<file path="config.mk">
export PLATFORM = asap7
export DESIGN_NAME = pipeline_stall_controller
export DESIGN_NICKNAME = d
export VERILOG_FILES = /design/src/rtl/pipeline_stall_controller_pkg.sv /design/src/rtl/pipeline_stall_controller_sat_counter.sv /design/src/rtl/pipeline_stall_controller.sv
export SDC_FILE = /design/constraint.sdc
export NUM_CORES = 1
export LEC_CHECK = 0
export BUFFER_PORTS_ARGS = -buffer_cell BUFx4_ASAP7_75t_R
export CAP_MARGIN = 20
export CELL_PAD_IN_SITES_DETAIL_PLACEMENT = 1
export CELL_PAD_IN_SITES_GLOBAL_PLACEMENT = 1
export CORE_ASPECT_RATIO = 0.75
export CORE_UTILIZATION = 27
export CORNER = BC
export DETAILED_ROUTE_END_ITERATION = 10
export GPL_ROUTABILITY_DRIVEN = 0
export PLACE_DENSITY = 0.66
export SKIP_CTS_REPAIR_TIMING = 1
export SYNTH_ARGS = -nofsm -noshare
export SYNTH_HDL_FRONTEND = slang
export SYNTH_SLANG_ARGS = --single-unit
export TNS_END_PERCENT = 10
</file>
<file path="constraint.sdc">
# times in ps, capacitances in fF
create_clock -name clk -period 244 [get_ports clk]
set_input_delay 48.8 -clock clk [delete_from_list [all_inputs] [get_ports clk]]
set_output_delay 48.8 -clock clk [all_outputs]
set_load 5 [all_outputs]
</file>
<file path="src/rtl/pipeline_stall_controller_pkg.sv">
// pipeline_stall_controller_pkg: shared FSM state type and default sizing for the stall controller.
package pipeline_stall_controller_pkg;
  typedef enum logic [1:0] {BOOT, RUN, MEM_WAIT} state_t;
  localparam int BOOT_CYCLES_DEF = 4;
  localparam int MEM_TIMEOUT_DEF = 64;
  localparam int CNT_W_DEF = 16;
endpackage

</file>
<file path="src/rtl/pipeline_stall_controller_sat_counter.sv">
// sat_counter: saturating up-counter with synchronous clear taking priority over increment.
module sat_counter #(
  parameter int W = 16
) (
  input  logic         clk,
  input  logic         rst,
  input  logic         inc,
  input  logic         clr,
  output logic [W-1:0] count
);
  logic [W-1:0] count_d, count_q;
  always_comb count_d = clr ? '0 : (inc && count_q != '1) ? count_q + W'(1) : count_q;
  always_ff @(posedge clk)
    if (rst) count_q <= '0;
    else count_q <= count_d;
  assign count = count_q;
endmodule

</file>
<file path="src/rtl/pipeline_stall_controller.sv">
// pipeline_stall_controller: merges hazard, branch and memory-wait into freeze/flush controls,
// with a post-reset boot hold, saturating perf counters and a sticky memory-timeout flag.
module pipeline_stall_controller
  import pipeline_stall_controller_pkg::*;
#(
  parameter int BOOT_CYCLES = BOOT_CYCLES_DEF,
  parameter int MEM_TIMEOUT = MEM_TIMEOUT_DEF,
  parameter int CNT_W = CNT_W_DEF
) (
  input  logic             clk,
  input  logic             rst,
  input  logic             hazard_detected,
  input  logic             branch_taken,
  input  logic             mem_req,
  input  logic             mem_ready,
  input  logic             cnt_clr,
  output logic             freeze_all,
  output logic             freeze_if_id,
  output logic             flush_if_id,
  output logic             flush_id_exe,
  output logic             hdu_disable,
  output logic             mem_timeout,
  output logic [CNT_W-1:0] stall_hz_cnt,
  output logic [CNT_W-1:0] stall_mem_cnt,
  output logic [CNT_W-1:0] flush_cnt
);
  state_t state_d, state_q;
  logic [7:0] boot_cnt_d, boot_cnt_q;
  logic [15:0] wait_cnt_d, wait_cnt_q;
  logic mem_timeout_d, mem_timeout_q;
  logic boot, mem_stall, br, hz;
  always_comb begin
    boot = state_q == BOOT;
    mem_stall = ((state_q == RUN) & mem_req & ~mem_ready) | ((state_q == MEM_WAIT) & ~mem_ready);
    // priority: memory stall > branch flush > hazard stall
    br = branch_taken & ~mem_stall & ~boot;
    hz = hazard_detected & ~mem_stall & ~branch_taken & ~boot;
    freeze_all = boot | mem_stall;
    freeze_if_id = boot | mem_stall | hz;
    flush_if_id = boot | br;
    flush_id_exe = boot | br | hz;
    hdu_disable = boot;
    state_d = boot ? ((boot_cnt_q == 8'(BOOT_CYCLES - 1)) ? RUN : BOOT) : mem_stall ? MEM_WAIT : RUN;
    boot_cnt_d = boot ? boot_cnt_q + 8'd1 : boot_cnt_q;
    wait_cnt_d = !mem_stall ? 16'd0 : (wait_cnt_q == 16'hffff) ? wait_cnt_q : wait_cnt_q + 16'd1;
    mem_timeout_d = mem_timeout_q | (mem_stall & (wait_cnt_q == 16'(MEM_TIMEOUT - 1)));
  end
  always_ff @(posedge clk)
    if (rst) begin
      state_q <= BOOT;
      boot_cnt_q <= '0;
      wait_cnt_q <= '0;
      mem_timeout_q <= 1'b0;
    end else begin
      state_q <= state_d;
      boot_cnt_q <= boot_cnt_d;
      wait_cnt_q <= wait_cnt_d;
      mem_timeout_q <= mem_timeout_d;
    end
  assign mem_timeout = mem_timeout_q;
  sat_counter #(.W(CNT_W)) u_hz_cnt (.clk(clk), .rst(rst), .inc(hz), .clr(cnt_clr), .count(stall_hz_cnt));
  sat_counter #(.W(CNT_W)) u_mem_cnt (.clk(clk), .rst(rst), .inc(mem_stall), .clr(cnt_clr), .count(stall_mem_cnt));
  sat_counter #(.W(CNT_W)) u_fl_cnt (.clk(clk), .rst(rst), .inc(br), .clr(cnt_clr), .count(flush_cnt));
endmodule
</file>
==> metrics.yaml, run 1 <==
critical_path:
  critPathKind: "flip-flop to output pin"
  start_kind: "flip-flop"
  path_cells: "NAND2x1 > BUFx3 > OR2x6 > AND3x1 > OR2x2 > BUFx6f"
  cpPeakStageDelay_ps: 53
  regToRegSetupSlack_ps: 29
  crit_family: "simple AND/OR/NAND/NOR gates"
  end_kind: "output pin"
  crit_slowest_cell: "DFFHQNx2"
  cp_num_buf_inv: 2
  worstPathMaxFanout: 4
  crit_arrival_ps: 201
  required_ps: 195
logic_synthesis:
  yosysWarnings: 1
  syn_avg_cell_area_um2: 0.127
  synth_top_area_cell: "DFFHQNx1"
  seq_area_frac_synth_pct: 37.7
  synth_top_area_share_pct: 37.7
  synthTopCellsByArea: "DFFHQNx1 38%, AND3x1 5.3%, INVx1 5.0%"
  syn_nets: 462
  syn_area_um2: 58.0
  ys_seq_elements: 75
  ys_types: 35
  syn_inst: 455
clock_network:
  htreeDepth: 3
  cts_buffer_depth: 2
  cts_tree: "built"
  cts-buffers-inserted: 9
  clock_latency_ps: 48
  cts.sinks: 75
  cts.clk_slew.worst_paths_ps: 18
  cts-root-buf: "BUFx4"
drt:
  vias_per_cell: 6.92
  wl_m4_um: 76
  wl_mm: 1.28
  wl_m2_um: 580
  drt_iter0_drc: 109
  drc: 0
  ant_nets: 0
  dr.pass1.iters: 3
  vias: 4375
  wire_per_inst_um: 2.03
  m3_length_um: 587
floorplan:
  initial_utilization_pct: 27.7
  die_y_um: 14.7
  rows: 46
  io_pins: 61
  die_x_um: 18.9
  die_area_um2: 278
  coreArea_um2: 209
sta:
  finalHoldViolations: 0
  worstMarginPinSlew_ps: 71.1
  min_period_ps: 249
  worst_slack_ps: -5.42
  setup_viol: 2
  relSlewSlack_pct: 77.8
  fin_crit_sh_pct: 102
  fin_worst_skew_ps: 3.67
  max_freq_mhz: 4010
  rsz0062_at_grt: "true"
  maxSlewViolCount: 0
placed_design:
  dp_hpwl_um: 988
  port-buffer-count: 60
  dp.cells: 603
power_and_ir_drop:
  vdd_ir_drop_max_v: 0.00403
  leakagePower_nw: 46.7
  power_density_mw_per_mm2: 12600
  power_uw: 883
global_route:
  overflow: 0
  grt_pass1_vias: 4225
  grt_util_all_layers_pct: 5.72
  grt_pass1_wl_mm: 2.07
  grt_max_degree: 35
final_layout:
  final_cells: 632
  final_util_pct: 33.4
  nets: 543
  area_delta_synth_final_pct: 20.5
  drive_gt1_share_pct: 35.0
  diodes: 0
job:
  cap_violations: 0
outcome:
  status: "complete, but fails checks"
  violations: "setup timing"
min_path:
  hp-class: "input port to flip-flop"
[synth_stat cells, drive strengths merged]
cell / n
OR3: 28
NOR2: 20
AND5: 6
OAI21: 9
OR4: 24
DFFHQN: 75
AND4: 12
XNOR2: 4
AO21: 27
INV: 67
OR5: 9
AOI211: 6
AOI21: 12
OA211: 15
NOR3: 3
AO32: 1
NAND2: 23
XOR2: 4
OR2: 15
AO31: 10
NAND3: 4
AND2: 17
BUF: 17
AND3: 38
OA21: 9
[metrics by stage]
step                      area, um2  hold WS (ps)  setup TNS [ps]  setup slack, ps
after CTS                      68.3          12.1           -52.3            -27.0
after global routing           69.9          12.6           -22.6            -13.1
after global placement         66.4          38.5               0             19.8
after floorplan                58.0          37.0               0             20.8
after detailed placement       66.4          38.8               0             18.6
final                          69.9          15.7           -7.52            -5.42
[where the power goes]
group / leakage [nW] / switching (mW) / total [mW] / internal, mW
clock network: 1.51 / 0.171 / 0.344 / 0.173
registers: 12.5 / 0.00503 / 0.472 / 0.467
logic: 32.7 / 0.0342 / 0.0668 / 0.0326
[cell usage in the layout, fill, tap and decap left out, types with 13 or more instances in the layout]
cell       n
AND2x2    16
AND3x1    35
AO21x1    26
BUFx3     26
BUFx4     66
DFFHQNx1  73
INVx1     66
NAND2x1   21
NOR2x1    20
OA211x2   15
OR2x2     13
OR3x1     28
OR4x1     22
[path summary, 6_finish.rpt]
| path | from | cells after the start | to |
|---|---|---|---|
| min | rst | 2 | state_q[0]$_SDFF_PP0_ |
| min reg2reg | u_mem_cnt.count[15]$_SDFFE_PP0P_ | 1 | u_mem_cnt.count[15]$_SDFFE_PP0P_ |
| max reg2reg | state_q[1]$_SDFF_PP0_ | 7 | u_fl_cnt.count[11]$_SDFFE_PP0P_ |
| max | state_q[1]$_SDFF_PP0_ | 6 | flush_id_exe |
[cells by family after synthesis]
| group | after synthesis | synth area share (%) |
|---|---|---|
| xor+xnor | 8 | 2.21 |
| simple gates | 199 | 33.4 |
| buf+inv | 84 | 7.72 |
| compound gates | 89 | 18.9 |
| flops | 75 | 37.7 |
[area by class of cell]
cell class	instances	area [um2]
fill	1205	139
multi-input combinational	296	31.8
sequential	75	21.9
timing repair buffer	87	8.65
inverter	67	2.95
tap	92	2.68
clock buffer	13	1.66
clock inverter	2	0.190
[state kept, by name, summed over array words and instances, names as in the netlist]
name and count:
boot_cnt_q 8, mem_timeout 1, state_q 2, u_fl_cnt.count 16, u_hz_cnt.count 16, u_mem_cnt.count 16, wait_cnt_q 16
[layer usage]
layer / track usage [%] / vias up / part of all wire, %
M4: 1.83 / 47 / 5.9
M2: 13.6 / 2403 / 45
M3: 10.8 / 169 / 46
M5: 1.56 / 0 / 3.0
M1: - / 1756 / -
M6: 0 / 0 / 0
M7: 0 / - / 0
No activity file was read; power rests on OpenSTA's default activity.
==> run 2: changes to the inputs <==
Settings changed: CORE_MARGIN from default to 1.2, CORE_UTILIZATION 27 to 41, PLACE_DENSITY 0.66 to 0.89.
Clock period 244 ps to 220 ps, I/O delays scaled along.
==> metrics.yaml, run 2 (synthesis gave the netlist of run 1 again) <==
outcome:
  status: "complete, but fails checks"
  violations: "setup timing"
drt:
  dr.pass1.iters: 2
  wl_mm: 1.27
  drt_iter0_drc: 76
  vias_per_cell: 7.22
  vias: 4508
  wire_per_inst_um: 2.03
  drc: 0
  ant_nets: 0
clock_network:
  clock_latency_ps: 49
  cts_tree: "built"
  cts-buffers-inserted: 9
  cts.clk_slew.worst_paths_ps: 18
  cts_buffer_depth: 2
  cts.sinks: 75
  htreeDepth: 3
  cts-root-buf: "BUFx4"
final_layout:
  nets: 552
  final_cells: 624
  diodes: 0
  final_cell_mix: "74 x DFFHQNx1, 66 x INVx1, 66 x BUFx4"
  drive_gt1_share_pct: 36.0
  area_delta_synth_final_pct: 21.5
  mostFrequentLayoutCell: "DFFHQNx1"
critical_path:
  required_ps: 176
  critPathKind: "flip-flop to output pin"
  worstPathMaxFanout: 7
  cpPeakStageDelay_ps: 58
  crit_slowest_cell: "DFFHQNx2"
  end_kind: "output pin"
  path_cells: "OR2x2 > AO21x2 > OA21x2 > OR2x2 > BUFx6f"
  start_kind: "flip-flop"
  crit_arrival_ps: 199
  crit_top_cell: "OR2x2"
floorplan:
  initial_utilization_pct: 42.5
  die_y_um: 12.7
  coreArea_um2: 136
  io_pins: 61
  rows: 37
  die_x_um: 16.1
  die_area_um2: 205
min_path:
  hp-class: "input port to flip-flop"
global_route:
  grt_pass1_vias: 4411
  grt_max_degree: 16
  overflow: 0
  grt_util_all_layers_pct: 7.68
  grt_pass1_wl_mm: 2.10
power_and_ir_drop:
  leakagePower_nw: 48.5
  internal-power_uw: 804
  power_density_mw_per_mm2: 14700
  seqPwrFrac_pct: 50.7
  clock_power_share_pct: 42.5
  comb_power_share_pct: 6.8
  vdd_ir_drop_max_v: 0.00479
  swShare_pct: 22.1
  power.switching_uw: 228
placed_design:
  dp_worst_setup_slack_ps: 6.18
  port-buffer-count: 60
  dp.cells: 606
  dp_hpwl_um: 998
sta:
  max_freq_mhz: 4120
  worst_slack_ps: -22.6
  finalHoldViolations: 0
  fin_crit_sh_pct: 110
  fin_hold_ws_ps: 12.1
  worstMarginPinSlew_ps: 82.9
  fin_tns_setup_ps: -38.6
  min_period_ps: 243
  fin_worst_skew_ps: 4.15
  setup_viol: 4
  relSlewSlack_pct: 74.1
  maxSlewViolCount: 0
  rsz0062_at_grt: "true"
job:
  cap_violations: 0
[run 2: changes by cell type in the layout (fill, tap and decap cells not counted), sizes merged]
cell,before,now
INV,69,68
BUF,100,111
[run 2: per-layer routing]
metal / vias to the layer above / share of wire (%) / GRT usage [%] / wire, um
M1: 1775 / - / - / -
M4: 50 / 6.9 / 2.35 / 87
M2: 2448 / 41 / 17.0 / 515
M5: 0 / 2.9 / 2.25 / 37
M3: 235 / 49 / 15.6 / 627
M6: 0 / 0 / 0 / 0
M7: - / 0 / 0 / 0
[run 2: final timing paths]
kind                                          from                          endpoint  slack [ps]  depth (start not counted)
hold reg to reg   u_mem_cnt.count[15]$_SDFFE_PP0P_  u_mem_cnt.count[15]$_SDFFE_PP0P_          38                          1
setup / recovery             state_q[0]$_SDFF_PP0_                      flush_id_exe         -23                          5
setup reg to reg        wait_cnt_q[3]$_SDFFE_PP0N_        wait_cnt_q[3]$_SDFFE_PP0N_          17                          5
hold / removal                                 rst             state_q[0]$_SDFF_PP0_          12                          2
[run 2: final cells by class]
class,instances,area [um2]
inverters,67,2.95
fillers,934,66.0
clock inverters,1,0.0729
clock buffers,15,2.17
repair buffers,96,9.46
flip-flops and latches,75,21.9
well taps,74,2.16
multi-input cells,296,31.7
[run 2: stage by stage]
| step | utilization [%] | power, mW | instance area (um2) |
|---|---|---|---|
| final | 51.6 | 1.03 | 70.4 |
| after global routing | 51.6 | 1.06 | 70.4 |
| after CTS | 51.3 | 1.03 | 70.0 |
| after detailed placement | 49.6 | 0.610 | 67.7 |
| after global placement | 49.6 | 0.609 | 67.7 |
| after floorplan | - | 0.592 | 58.0 |
[run 2: critical path: cells and delay by family, from the launching register on]
| family | cells | cell delay [ps] |
|---|---|---|
| buf+inv | 1 | 14 |
| simple gates | 2 | 43 |
| flops | 1 | 58 |
| compound gates | 2 | 34 |
[run 2: power by group through the flow]
stage | registers, mW | clock network, mW | logic, mW
detailed placement | 0.543 | 0 | 0.0667
finish | 0.524 | 0.439 | 0.0697
global placement | 0.543 | 0 | 0.0660
global route | 0.523 | 0.461 | 0.0728
CTS | 0.524 | 0.444 | 0.0669
floorplan | 0.542 | 0 | 0.0507
==> run 3: changes to the inputs <==
Settings changed: PLACE_DENSITY 0.89 to default, PLACE_DENSITY_LB_ADDON from default to 0.1.
==> metrics.yaml, run 3 (synthesis gave the netlist of run 1 again) <==
floorplan:
  initial_utilization_pct: 42.5
  die_y_um: 12.7
  coreArea_um2: 136
  rows: 37
  io_pins: 61
  die_area_um2: 205
  die_x_um: 16.1
sta:
  fin_hold_ws_ps: 11.8
  worstMarginPinSlew_ps: 80.3
  fin_worst_skew_ps: 3.31
  fin_tns_setup_ps: -32.9
  finalHoldViolations: 0
  worst_slack_ps: -18.6
  rsz0062_at_grt: "true"
  relSlewSlack_pct: 74.9
  maxSlewViolCount: 0
  max_freq_mhz: 4190
  fin_crit_sh_pct: 108
  setup_viol: 4
  min_period_ps: 239
placed_design:
  dp.cells: 604
  port-buffer-count: 60
  dp_hpwl_um: 978
drt:
  dr.pass1.iters: 3
  vias: 4361
  wire_per_inst_um: 2.04
  wl_m4_um: 79
  ant_nets: 0
  wl_m2_um: 580
  m3_length_um: 578
  wl_mm: 1.28
  vias_per_cell: 6.99
  drt_iter0_drc: 141
  drc: 0
clock_network:
  clock_latency_ps: 48
  cts.sinks: 75
  cts_tree: "built"
  cts-root-buf: "BUFx4"
  cts_buffer_depth: 2
  cts-buffers-inserted: 9
  htreeDepth: 3
  cts.clk_slew.worst_paths_ps: 17
final_layout:
  nFillCells: 938
  mostFrequentLayoutCell: "DFFHQNx1"
  area_delta_synth_final_pct: 21.2
  final_cell_mix: "74 x DFFHQNx1, 67 x BUFx4, 65 x INVx1"
  nets: 552
  diodes: 0
  multi_input_area_um2: 31.8
  drive_gt1_share_pct: 36.2
  final_cells: 624
  regArea_um2: 21.9
critical_path:
  crit_top_cell: "OR2x2"
  crit_family: "flip-flops"
  regToRegSetupSlack_ps: 14
  ff2ff_path_depth: 6
  r2r-start: "u_mem_cnt.count[2]$_SDFFE_PP0P_"
  end_kind: "output pin"
  start_kind: "flip-flop"
  cpPeakStageDelay_ps: 57
  worstPathMaxFanout: 7
  path_cells: "OR2x2 > AO21x1 > OA21x2 > OR2x2 > BUFx6f"
  cp_num_buf_inv: 1
  crit_slowest_cell: "DFFHQNx2"
  crit_arrival_ps: 195
  critPathKind: "flip-flop to output pin"
  required_ps: 176
  r2r-end: "u_mem_cnt.count[14]$_SDFFE_PP0P_"
power_and_ir_drop:
  power_density_mw_per_mm2: 14200
  vdd_ir_drop_max_v: 0.00442
  power_uw: 998
  leakagePower_nw: 48.5
global_route:
  grt_util_all_layers_pct: 7.70
  grt_pass1_vias: 4185
  grt_max_degree: 19
  grt_pass1_wl_mm: 2.06
  overflow: 0
outcome:
  status: "complete, but fails checks"
  violations: "setup timing"
job:
  cap_violations: 0
min_path:
  holdPathStages: 2
  holdCritStartpoint: "rst"
  hold_path_end: "state_q[0]$_SDFF_PP0_"
  hp-class: "input port to flip-flop"
-- run 3: cell count changes in the layout (fill, tap and decap cells not counted) --
cell	before	now
AO21x1	26	27
AO21x2	1	0
BUFx12	2	3
BUFx24	1	0
BUFx3	35	34
BUFx4	66	67
BUFx4f	3	2
INVx1	66	65
INVx2	1	2
INVx3	1	2
NAND2x1	22	21
NAND2x2	1	2
-- run 3: worst max-delay path by stage --
stage | startpoint | to | slack [ps] | cells past startpoint
floorplan | state_q[1]$_SDFF_PP0_ | flush_id_exe | 2 | 6
global placement | mem_req | flush_id_exe | 10 | 7
detailed placement | mem_req | flush_id_exe | 9 | 7
CTS | state_q[0]$_SDFF_PP0_ | flush_id_exe | -38 | 5
global route | state_q[0]$_SDFF_PP0_ | flush_id_exe | -27 | 5
finish | state_q[0]$_SDFF_PP0_ | flush_id_exe | -19 | 5
-- run 3: metrics by stage --
stage          utilization (%)  setup WS [ps]  cell area [um2]
2_1_floorplan                -           1.58             58.0
3_3_place_gp              49.5           9.98             67.6
3_5_place_dp              49.5           9.34             67.6
4_1_cts                   51.0          -37.9             69.6
5_1_grt                   51.5          -26.7             70.3
6_report                  51.5          -18.6             70.3
-- run 3: metal layers --
layer | vias up | part of all wire [%] | GRT usage (%)
M1 | 1775 | - | -
M2 | 2380 | 45 | 18.7
M3 | 156 | 45 | 13.9
M4 | 50 | 6.2 | 2.71
M5 | 0 | 2.8 | 2.33
M6 | 0 | 0 | 0
M7 | - | 0 | 0
-- run 3: report_power, final --
group / total (mW) / leakage (nW) / internal (mW) / switching (mW)
logic: 0.0701 / 34.4 / 0.0327 / 0.0374
registers: 0.524 / 12.4 / 0.518 / 0.00576
clock network: 0.404 / 1.64 / 0.215 / 0.189
-- run 3: area by class of cell --
cell class                      count  area share, %
Multi-Input combinational cell    296           45.2
Sequential cell                    75           31.1
Timing Repair Buffer               96           13.5
Inverter                           67           4.21
Tap cell                           74           3.07
Clock buffer                       14           2.64
Clock inverter                      2          0.208
-- run 3: worst reg2reg max path: stages (launching register included) --
cell      delay (ps)
DFFHQNx1          44
OR5x1             37
OR5x1             43
AOI211x1          18
BUFx6f            20
AO21x1            16
AND3x2            20
